**src/rtl/mem_access_unit_pkg.sv**
```systemverilog
// Shared definitions for the memory-stage load/store engine:
// funct3 width codes, FSM state encoding, bus lane width and store helpers.
package mem_access_unit_pkg;

  localparam logic [2:0] F3_B  = 3'b000;
  localparam logic [2:0] F3_H  = 3'b001;
  localparam logic [2:0] F3_W  = 3'b010;
  localparam logic [2:0] F3_BU = 3'b100;
  localparam logic [2:0] F3_HU = 3'b101;

  localparam int BE_W = 4;

  typedef enum logic [1:0] {
    ST_IDLE = 2'b00,
    ST_REQ  = 2'b01,
    ST_DONE = 2'b10
  } state_t;

  // Alignment check; unsigned widths have no store form, so they fault on stores.
  function automatic logic misaligned(input logic [2:0] f3, input logic [1:0] off,
                                      input logic store);
    case (f3)
      F3_B:    misaligned = 1'b0;
      F3_BU:   misaligned = store;
      F3_H:    misaligned = off[0];
      F3_HU:   misaligned = store | off[0];
      F3_W:    misaligned = (off != 2'b00);
      default: misaligned = 1'b1;
    endcase
  endfunction

  // Byte enables for a store of width f3 at lane offset off.
  function automatic logic [BE_W-1:0] store_be(input logic [2:0] f3, input logic [1:0] off);
    case (f3)
      F3_B:    store_be = 4'b0001 << off;
      F3_H:    store_be = off[1] ? 4'b1100 : 4'b0011;
      F3_W:    store_be = 4'b1111;
      default: store_be = 4'b0000;
    endcase
  endfunction

  // Store data replicated across every lane so the byte enables pick the slot.
  function automatic logic [31:0] store_wdata(input logic [2:0] f3, input logic [31:0] d);
    case (f3)
      F3_B:    store_wdata = {4{d[7:0]}};
      F3_H:    store_wdata = {2{d[15:0]}};
      F3_W:    store_wdata = d;
      default: store_wdata = 32'h0000_0000;
    endcase
  endfunction

endpackage

```
**src/rtl/mem_access_unit_load_extend.sv**
```systemverilog
// Combinational load extraction: picks the byte/halfword lane out of the
// read word and sign- or zero-extends it according to the funct3 width code.
module load_extend
  import mem_access_unit_pkg::*;
(
  input  logic [31:0] i_rdata,
  input  logic [1:0]  i_off,
  input  logic [2:0]  i_funct3,
  output logic [31:0] o_value
);

  logic [7:0]  w_byte;
  logic [15:0] w_half;

  // Lane selection from the byte offset.
  always_comb begin
    w_byte = 8'h00;
    case (i_off)
      2'b00:   w_byte = i_rdata[7:0];
      2'b01:   w_byte = i_rdata[15:8];
      2'b10:   w_byte = i_rdata[23:16];
      2'b11:   w_byte = i_rdata[31:24];
      default: w_byte = 8'h00;
    endcase
    if (i_off[1]) begin
      w_half = i_rdata[31:16];
    end else begin
      w_half = i_rdata[15:0];
    end
  end

  // Width-dependent extension of the selected lane.
  always_comb begin
    o_value = 32'h0000_0000;
    case (i_funct3)
      F3_B:    o_value = {{24{w_byte[7]}}, w_byte};
      F3_H:    o_value = {{16{w_half[15]}}, w_half};
      F3_W:    o_value = i_rdata;
      F3_BU:   o_value = {24'h00_0000, w_byte};
      F3_HU:   o_value = {16'h0000, w_half};
      default: o_value = 32'h0000_0000;
    endcase
  end

endmodule

```
**src/rtl/mem_access_unit.sv**
```systemverilog
// Memory-stage load/store engine: accepts one operation from EX, runs a
// req/ack transaction on the data bus, and returns the extended load result
// (or an error for misalignment / bus timeout) to write-back.
module mem_access_unit
  import mem_access_unit_pkg::*;
#(
  parameter int DATA_W      = 32,
  parameter int ACK_TIMEOUT = 16
) (
  input  logic              clk,
  input  logic              rst_n,
  input  logic              in_valid,
  output logic              in_ready,
  input  logic              is_load,
  input  logic              is_store,
  input  logic [2:0]        funct3,
  input  logic [DATA_W-1:0] addr,
  input  logic [DATA_W-1:0] store_data,
  output logic              out_valid,
  output logic [DATA_W-1:0] mem_data,
  output logic              out_err,
  output logic              dmem_req,
  output logic              dmem_we,
  output logic [DATA_W-1:0] dmem_addr,
  output logic [DATA_W-1:0] dmem_wdata,
  output logic [BE_W-1:0]   dmem_be,
  input  logic              dmem_ack,
  input  logic [DATA_W-1:0] dmem_rdata
);

  localparam int CNT_W = $clog2(ACK_TIMEOUT + 1);

  state_t              r_state, w_state_nxt;
  logic [CNT_W-1:0]    r_cnt, w_cnt_nxt;
  logic [2:0]          r_funct3, w_funct3_nxt;
  logic [1:0]          r_off, w_off_nxt;
  logic                r_is_load, w_is_load_nxt;
  logic                r_req, w_req_nxt;
  logic                r_we, w_we_nxt;
  logic [DATA_W-1:0]   r_addr, w_addr_nxt;
  logic [DATA_W-1:0]   r_wdata, w_wdata_nxt;
  logic [BE_W-1:0]     r_be, w_be_nxt;
  logic                r_out_valid, w_out_valid_nxt;
  logic                r_out_err, w_out_err_nxt;
  logic [DATA_W-1:0]   r_mem_data, w_mem_data_nxt;
  logic [DATA_W-1:0]   w_ext;
  logic                w_store_op;

  // A load wins when both request flags are set.
  assign w_store_op = is_store & ~is_load;

  load_extend u_load_extend (
    .i_rdata  (dmem_rdata),
    .i_off    (r_off),
    .i_funct3 (r_funct3),
    .o_value  (w_ext)
  );

  // Next-state and next-output decode for the IDLE/REQ/DONE sequence.
  always_comb begin
    w_state_nxt     = r_state;
    w_cnt_nxt       = r_cnt;
    w_funct3_nxt    = r_funct3;
    w_off_nxt       = r_off;
    w_is_load_nxt   = r_is_load;
    w_req_nxt       = r_req;
    w_we_nxt        = r_we;
    w_addr_nxt      = r_addr;
    w_wdata_nxt     = r_wdata;
    w_be_nxt        = r_be;
    w_out_valid_nxt = 1'b0;
    w_out_err_nxt   = r_out_err;
    w_mem_data_nxt  = r_mem_data;
    case (r_state)
      ST_IDLE: begin
        if (in_valid) begin
          if (!is_load && !is_store) begin
            w_state_nxt     = ST_DONE;
            w_out_valid_nxt = 1'b1;
            w_out_err_nxt   = 1'b0;
            w_mem_data_nxt  = 32'h0000_0000;
          end else if (misaligned(funct3, addr[1:0], w_store_op)) begin
            w_state_nxt     = ST_DONE;
            w_out_valid_nxt = 1'b1;
            w_out_err_nxt   = 1'b1;
            w_mem_data_nxt  = 32'h0000_0000;
          end else begin
            w_state_nxt   = ST_REQ;
            w_cnt_nxt     = {CNT_W{1'b0}};
            w_funct3_nxt  = funct3;
            w_off_nxt     = addr[1:0];
            w_is_load_nxt = ~w_store_op;
            w_req_nxt     = 1'b1;
            w_we_nxt      = w_store_op;
            w_addr_nxt    = {addr[DATA_W-1:2], 2'b00};
            if (w_store_op) begin
              w_be_nxt    = store_be(funct3, addr[1:0]);
              w_wdata_nxt = store_wdata(funct3, store_data);
            end else begin
              w_be_nxt    = 4'b0000;
              w_wdata_nxt = 32'h0000_0000;
            end
          end
        end else begin
          w_state_nxt = ST_IDLE;
        end
      end
      ST_REQ: begin
        if (dmem_ack || (r_cnt == CNT_W'(ACK_TIMEOUT - 1))) begin
          // Ack takes priority over a timeout landing on the same cycle.
          w_state_nxt     = ST_DONE;
          w_out_valid_nxt = 1'b1;
          w_req_nxt       = 1'b0;
          w_we_nxt        = 1'b0;
          w_addr_nxt      = 32'h0000_0000;
          w_wdata_nxt     = 32'h0000_0000;
          w_be_nxt        = 4'b0000;
          w_cnt_nxt       = {CNT_W{1'b0}};
          w_out_err_nxt   = ~dmem_ack;
          if (dmem_ack && r_is_load) begin
            w_mem_data_nxt = w_ext;
          end else begin
            w_mem_data_nxt = 32'h0000_0000;
          end
        end else begin
          w_cnt_nxt = r_cnt + CNT_W'(1);
        end
      end
      ST_DONE: begin
        w_state_nxt = ST_IDLE;
      end
      default: begin
        w_state_nxt = ST_IDLE;
      end
    endcase
  end

  // State and output registers; reset abandons any transaction in flight.
  always_ff @(posedge clk or negedge rst_n) begin
    if (!rst_n) begin
      r_state     <= ST_IDLE;
      r_cnt       <= {CNT_W{1'b0}};
      r_funct3    <= 3'b000;
      r_off       <= 2'b00;
      r_is_load   <= 1'b0;
      r_req       <= 1'b0;
      r_we        <= 1'b0;
      r_addr      <= 32'h0000_0000;
      r_wdata     <= 32'h0000_0000;
      r_be        <= 4'b0000;
      r_out_valid <= 1'b0;
      r_out_err   <= 1'b0;
      r_mem_data  <= 32'h0000_0000;
    end else begin
      r_state     <= w_state_nxt;
      r_cnt       <= w_cnt_nxt;
      r_funct3    <= w_funct3_nxt;
      r_off       <= w_off_nxt;
      r_is_load   <= w_is_load_nxt;
      r_req       <= w_req_nxt;
      r_we        <= w_we_nxt;
      r_addr      <= w_addr_nxt;
      r_wdata     <= w_wdata_nxt;
      r_be        <= w_be_nxt;
      r_out_valid <= w_out_valid_nxt;
      r_out_err   <= w_out_err_nxt;
      r_mem_data  <= w_mem_data_nxt;
    end
  end

  assign in_ready   = (r_state == ST_IDLE);
  assign out_valid  = r_out_valid;
  assign out_err    = r_out_err;
  assign mem_data   = r_mem_data;
  assign dmem_req   = r_req;
  assign dmem_we    = r_we;
  assign dmem_addr  = r_addr;
  assign dmem_wdata = r_wdata;
  assign dmem_be    = r_be;

endmodule

```
**config.mk**
```make
export PLATFORM = asap7
export DESIGN_NAME = mem_access_unit
export DESIGN_NICKNAME = d
export VERILOG_FILES = /design/src/rtl/mem_access_unit_pkg.sv /design/src/rtl/mem_access_unit_load_extend.sv /design/src/rtl/mem_access_unit.sv
export SDC_FILE = /design/constraint.sdc
export NUM_CORES = 1
export LEC_CHECK = 0
export BUFFER_PORTS_ARGS = -buffer_cell BUFx2_ASAP7_75t_R
export CORE_UTILIZATION = 55
export CORNER = TC
export CTS_BUF_LIST = BUFx8_ASAP7_75t_R
export DETAILED_ROUTE_END_ITERATION = 6
export PLACE_DENSITY = 0.84
export REMOVE_ABC_BUFFERS = 1
export SYNTH_ARGS = -nofsm -noshare
export SYNTH_HDL_FRONTEND = slang
export SYNTH_SLANG_ARGS = --single-unit
export TNS_END_PERCENT = 30
```
**constraint.sdc**
```tcl
# times in ps, capacitances in fF
create_clock -name clk -period 930 [get_ports clk]
set_clock_uncertainty 5 [all_clocks]
set_input_delay 46.5 -clock clk [delete_from_list [all_inputs] [get_ports clk]]
set_output_delay 46.5 -clock clk [all_outputs]
set_load 2 [all_outputs]
```
==> results of run 1 <==
final timing paths:
path	from	slack (ps)	endpoint	depth (start not counted)
min in group clk	addr[30]	9	dmem_addr[30]$_DFFE_PN0P_	4
max in group asynchronous	rst_n	735	dmem_addr[28]$_DFFE_PN0P_	2
max	r_cnt[1]$_DFFE_PN0P_	518	dmem_wdata[27]$_DFFE_PN0P_	6
min reg2reg	r_cnt[4]$_DFFE_PN0P_	50	r_cnt[4]$_DFFE_PN0P_	1
max reg2reg	r_cnt[1]$_DFFE_PN0P_	518	dmem_wdata[27]$_DFFE_PN0P_	6
min	rst_n	3	dmem_wdata[27]$_DFFE_PN0P_	1
worst max-delay path, stage by stage, from the launching register on:
cell	delay (ps)
DFFASRHQNx1	84
OR4x1	51
OR2x2	27
AO221x2	40
NOR2x2	80
BUFx3	69
OAI21x1	16
synth_stat cells, types with 5 or more instances:
cell type and number:
AO22x2 7, AO21x1 44, OR4x1 66, OAI22x1 7, INVx1 173, BUFx3 10, OR2x2 5, BUFx2 49
AO22x1 7, AND3x1 12, AOI21x1 19, OR3x1 15, NAND2x1 26, AND2x2 24, AO32x1 27, OA21x2 11
NOR2x1 10, OAI21x1 64, OA211x2 20, AOI22x1 11, DFFASRHQNx1 115
metrics by stage:
step	std cells	power, mW	area (sq um)	utilization, %	worst slack (ps)
floorplan	791	0.394	97.6	-	303
global placement	1102	0.470	116	66.1	534
detailed placement	1102	0.473	116	66.1	529
CTS	1129	0.601	120	68.3	526
global route	1129	0.621	120	68.3	507
finish	1129	0.600	120	68.3	518
per-layer routing:
layer	vias to the layer above	global-route usage, %	part of all wire [%]
M1	2935	-	-
M3	692	22.3	47
M5	0	4.50	5.0
M2	4187	26.6	32
M6	0	0	0
M4	122	5.15	16
M7	-	0	0
cell families (layout without fill, tap and decap cells):
group / Yosys count / in the layout
AO/OA/AOI/OAI: 224 / 224
other: 2 / 117
buffers and inverters: 237 / 414
AND/OR/NAND/NOR: 160 / 160
XOR/XNOR: 1 / 1
flip-flops: 115 / 115
registers in the layout, indices dropped and copies added, names as in the netlist, 2 cells and up:
| signal | count |
|---|---|
| dmem_wdata | 32 |
| dmem_addr | 30 |
| r_off | 2 |
| r_funct3 | 3 |
| r_state | 2 |
| dmem_be | 4 |
| r_cnt | 5 |
| mem_data | 32 |
cell type report:
cell class,count,area (sq um)
Tap cell,98,2.86
Timing Repair Buffer,213,15.6
Fill cell,947,55.7
Inverter,174,7.64
Clock buffer,20,3.50
Clock inverter,7,0.437
Sequential cell,115,43.6
Tie cell,117,5.12
Multi-Input combinational cell,385,41.3
power groups by stage:
| stage | Sequential, mW | Combinational [mW] | Clock [mW] |
|---|---|---|---|
| after floorplan | 0.204 | 0.190 | 0 |
| after global placement | 0.210 | 0.260 | 0 |
| after detailed placement | 0.211 | 0.262 | 0 |
| after CTS | 0.208 | 0.262 | 0.130 |
| after global routing | 0.212 | 0.275 | 0.134 |
| final | 0.209 | 0.262 | 0.129 |
==> flow_metrics.env, run 1 <==
export IMPL_synth_comb_area_leader="compound AO/OA/AOI/OAI gates"
export IMPL_drtIter0Drc=228
export IMPL_vias=7936
export IMPL_start_kind="flip-flop"
export IMPL_synth_area_leaders="DFFASRHQNx1 45%, INVx1 7.8%, OAI21x1 7.6%, OR4x1 6.9%, AO21x1 3.9%"
export IMPL_grt_max_degree=70
export IMPL_grt_pass1_vias=7291
export IMPL_whs_ps=2.55
export IMPL_cts_sinks=115
export IMPL_cts_root_buf="BUFx8"
export IMPL_async_reset_ff_share_pct=100
export IMPL_clkTransAtPathRegs_ps=15
export IMPL_p_clk_share_pct=21.5
export IMPL_power_density_nw_per_um2=5000
export IMPL_hold_violations=0
export IMPL_final_common_cell="BUFx2"
export IMPL_initial_core_util_pct=55.5
export IMPL_coreArea_sq_um=176
export IMPL_rsz0062_at_grt="no"
export IMPL_timing_final_crit_share_pct=44.3
export IMPL_synth_compound_area_share_pct=26.7
export IMPL_cts_inserted_buffers=17
export IMPL_cts_buffer_depth=2
export IMPL_required_ps=980
export IMPL_post_cts_setup_buffer_count=0
export IMPL_synthFlopType="DFFASRHQNx1"
export IMPL_path_class="reg -> reg"
export IMPL_drc=0
export IMPL_synth_cells=739
export IMPL_m4WireLength_um=354
export IMPL_syn_area_per_cell_sq_um=0.132
export IMPL_final_cell_mix="206 x BUFx2, 173 x INVx1, 115 x DFFASRHQNx1, 115 x TIEHIx1, 66 x OR4x1"
export IMPL_firstDrtPassIters=3
export IMPL_drive_gt1_share_pct=30.6
export IMPL_holdBufCountCts=0
export IMPL_synthSimpleGateAreaFrac_pct=15.4
export IMPL_die_width_um=15.3
export IMPL_final_nets=1128
export IMPL_insertion_delay_ps=62
export IMPL_grt_pass1_wl_um=3550
export IMPL_p_sw_mw=0.241
export IMPL_grt_total_usage_pct=11.8
export IMPL_cp_arrival_ps=462
export IMPL_syn2layout_area_growth_pct=23.0
export IMPL_grt_overflow_total=0
export IMPL_drv_cap=0
export IMPL_die_y_um=15.3
export IMPL_ios=210
export IMPL_dieArea_sq_um=235
export IMPL_power_internal_mw=0.360
export IMPL_rows=49
export IMPL_synth_seq_cells=115
export IMPL_max_slew_worst_pin_slew_ps=258
export IMPL_wl_m3_um=1070
export IMPL_via_per_inst=7.03
export IMPL_cts_resized=0
export IMPL_setup_viol=0
export IMPL_yosys_warnings=1
export IMPL_path_max_fanout=37
export IMPL_irDropWorstVdd_uv=1610
export IMPL_synth_xor_area_share_pct=0.164
export IMPL_fmaxAchievable_ghz=2.43
export IMPL_seq_area_frac_synth_pct=44.7
export IMPL_tritoncts="done"
export IMPL_routed_wl_um=2260
export IMPL_n_antenna_cell=0
export IMPL_post_drt_wl_per_cell_um=2.00
export IMPL_dpl_hpwl_um=1620
export IMPL_pwr_share_seq_pct=34.8
export IMPL_leakage_nw=83.1
export IMPL_switching_share_pct=40.1
export IMPL_place_gp_congestion=0.580
export IMPL_synth_cell_types=34
export IMPL_tns_ps=0
export IMPL_slew_violations=0
export IMPL_netlist_area_leader_share_pct=44.7
export IMPL_cp_end_kind="flip-flop"
export IMPL_min_period_ps=412
export IMPL_maxSlewHeadroom_pct=19.5
export IMPL_synth_area_leader_cell="DFFASRHQNx1"
export IMPL_port_buffers=207
export IMPL_status="completed"
export IMPL_hp_class="in -> async"
export IMPL_cts_htree_levels=4
export IMPL_yosys_area_share_adder_pct=0
export IMPL_syn_area_sq_um=97.6
export IMPL_drt_m2_wl_um=727
export IMPL_drt_antenna_violating_nets=0
export IMPL_p_comb_share_pct=43.7
No activity file was read; power rests on OpenSTA's default activity.
==> run 2: changes to the inputs <==
clock period = 423 ps   (was 930 ps; I/O delays follow)
==> run 2 against run 1 <==
Effect of this change: register-to-register slack lost 500 ps; sequential share of layout area shrank 2.2 points; via count grew 6.4%; worst hold slack lost 0.33 ps; flip-flop and latch count is the same; design area grew 6.5%; core utilization grew 4.4 points; first-iteration DRC count shrank 3.5%; largest cell class unchanged; critical endpoint is now mem_data[10]$_DFFE_PN0P_; total power grew 130%; clock power grew 120%; die area is the same.
==> flow_metrics.env, run 2 (synthesized netlist as in run 1, its figures left out) <==
export IMPL_cts_sinks=115
export IMPL_coreArea_sq_um=176
export IMPL_setup_viol=0
export IMPL_slew_violations=0
export IMPL_cts_root_buf="BUFx8"
export IMPL_reg2reg_slack_ps=13
export IMPL_cp_arrival_ps=457
export IMPL_grt_total_usage_pct=12.5
export IMPL_drv_cap=0
export IMPL_hold_violations=0
export IMPL_port_buffers=207
export IMPL_n_antenna_cell=0
export IMPL_max_stage_delay_ps=90
export IMPL_max_slew_worst_pin_slew_ps=287
export IMPL_insertion_delay_ps=61
export IMPL_rows=49
export IMPL_start_kind="flip-flop"
export IMPL_cts_htree_levels=4
export IMPL_grt_overflow_total=0
export IMPL_tns_ps=0
export IMPL_design_area_sq_um=128
export IMPL_die_width_um=15.3
export IMPL_final_nets=1229
export IMPL_hp_class="in -> reg"
export IMPL_path_delay_family="compound AO/OA/AOI/OAI gates"
export IMPL_post_drt_wl_per_cell_um=1.94
export IMPL_cts_resized=0
export IMPL_irDropWorstVdd_uv=3930
export IMPL_fin_util_pct=72.8
export IMPL_grt_max_degree=69
export IMPL_fmaxAchievable_ghz=2.44
export IMPL_routed_top_layer="M5"
export IMPL_final_cell_mix="298 x BUFx2, 176 x INVx1, 115 x DFFASRHQNx1, 115 x TIEHIx1, 66 x OR4x1"
export IMPL_wl_m3_um=1140
export IMPL_status="completed"
export IMPL_crit_buf_inv=1
export IMPL_routed_wl_um=2400
export IMPL_leakage_nw=90.8
export IMPL_cp_end_kind="flip-flop"
export IMPL_place_area_sq_um=117
export IMPL_drc=0
export IMPL_path_max_fanout=28
export IMPL_tritoncts="done"
export IMPL_path_class="reg -> reg"
export IMPL_min_period_ps=410
export IMPL_drive_gt1_share_pct=36.9
export IMPL_place_gp_congestion=0.567
export IMPL_cts_inserted_buffers=17
export IMPL_grt_pass1_wl_um=3790
export IMPL_vias=8446
export IMPL_syn2layout_area_growth_pct=31.0
export IMPL_cts_buffer_depth=2
export IMPL_timing_final_crit_share_pct=96.8
export IMPL_required_ps=471
export IMPL_drtIter0Drc=220
export IMPL_cp_cell_sequence="OR4x1, OR2x2, AO221x2, AO21x1, INVx3, OAI22x1"
export IMPL_drt_m2_wl_um=764
export IMPL_drt_antenna_violating_nets=0
export IMPL_grt_pass1_vias=7920
export IMPL_cpMaxStageDelayCell="AO21x1"
export IMPL_maxSlewHeadroom_pct=10.3
export IMPL_dpl_hpwl_um=1680
export IMPL_firstDrtPassIters=4
export IMPL_clkTransAtPathRegs_ps=15
export IMPL_power_density_nw_per_um2=10600
export IMPL_via_per_inst=6.84
export IMPL_power_total_mw=1.35
export IMPL_final_common_cell="BUFx2"
export IMPL_rsz0062_at_grt="no"
export IMPL_dieArea_sq_um=235
export IMPL_m4WireLength_um=355
export IMPL_die_y_um=15.3
export IMPL_ios=210
export IMPL_initial_core_util_pct=55.5
[run 2: power breakdown]
part | internal [mW] | leakage (nW) | switching (mW) | total, mW
Clock | 0.153 | 5.12 | 0.129 | 0.282
Combinational | 0.281 | 67.9 | 0.343 | 0.624
Sequential | 0.370 | 17.8 | 0.0768 | 0.447
Total | 0.803 | 90.8 | 0.549 | 1.35
[run 2: worst paths after layout]
path                                           start                         end  cells past startpoint
worst min-delay path                        addr[15]   dmem_addr[15]$_DFFE_PN0P_                      5
min in group asynchronous                      rst_n  dmem_wdata[12]$_DFFE_PN0P_                      3
worst max register to register  r_cnt[1]$_DFFE_PN0P_    mem_data[10]$_DFFE_PN0P_                      6
worst min register to register  r_cnt[4]$_DFFE_PN0P_        r_cnt[4]$_DFFE_PN0P_                      1
max in group asynchronous                      rst_n   dmem_addr[21]$_DFFE_PN0P_                      4
worst max-delay path            r_cnt[1]$_DFFE_PN0P_    mem_data[10]$_DFFE_PN0P_                      6
[run 2: final cells by class]
cell class / count / area, sq um
Tap cell: 98 / 2.86
Multi-Input combinational cell: 385 / 41.3
Clock buffer: 18 / 3.15
Sequential cell: 115 / 43.6
Tie cell: 117 / 5.12
Timing Repair Buffer: 314 / 23.4
Fill cell: 897 / 47.9
Inverter: 174 / 7.64
Clock inverter: 14 / 0.875
[run 2: metal layers]
metal,vias to the layer above,global-route usage (%)
M1,3142,-
M2,4423,28.3
M3,747,24.2
M4,134,4.40
M5,0,5.02
M6,0,0
M7,-,0
[run 2: worst reg2reg max path: cells and delay by family (launching register included)]
family	cells	stage delay (ps)
compound gates	3	164
buf+inv	1	67
flops	1	85
simple gates	2	80
[run 2: per-stage QoR]
stage                     setup slack, ps  cells  hold slack [ps]
final                                13.4   1235             2.22
after global routing                 4.12   1235            0.150
after CTS                            23.5   1232            0.148
after detailed placement             25.4   1111             49.1
after global placement               27.8   1111             48.9
after floorplan                      -204    791            -5.01
[run 2: timing repair]
| item | in CTS | in global routing |
|---|---|---|
| hold endpoints to repair | 96 | 3 |
| hold buffers | 89 | 3 |
| setup buffers | 0 | 0 |
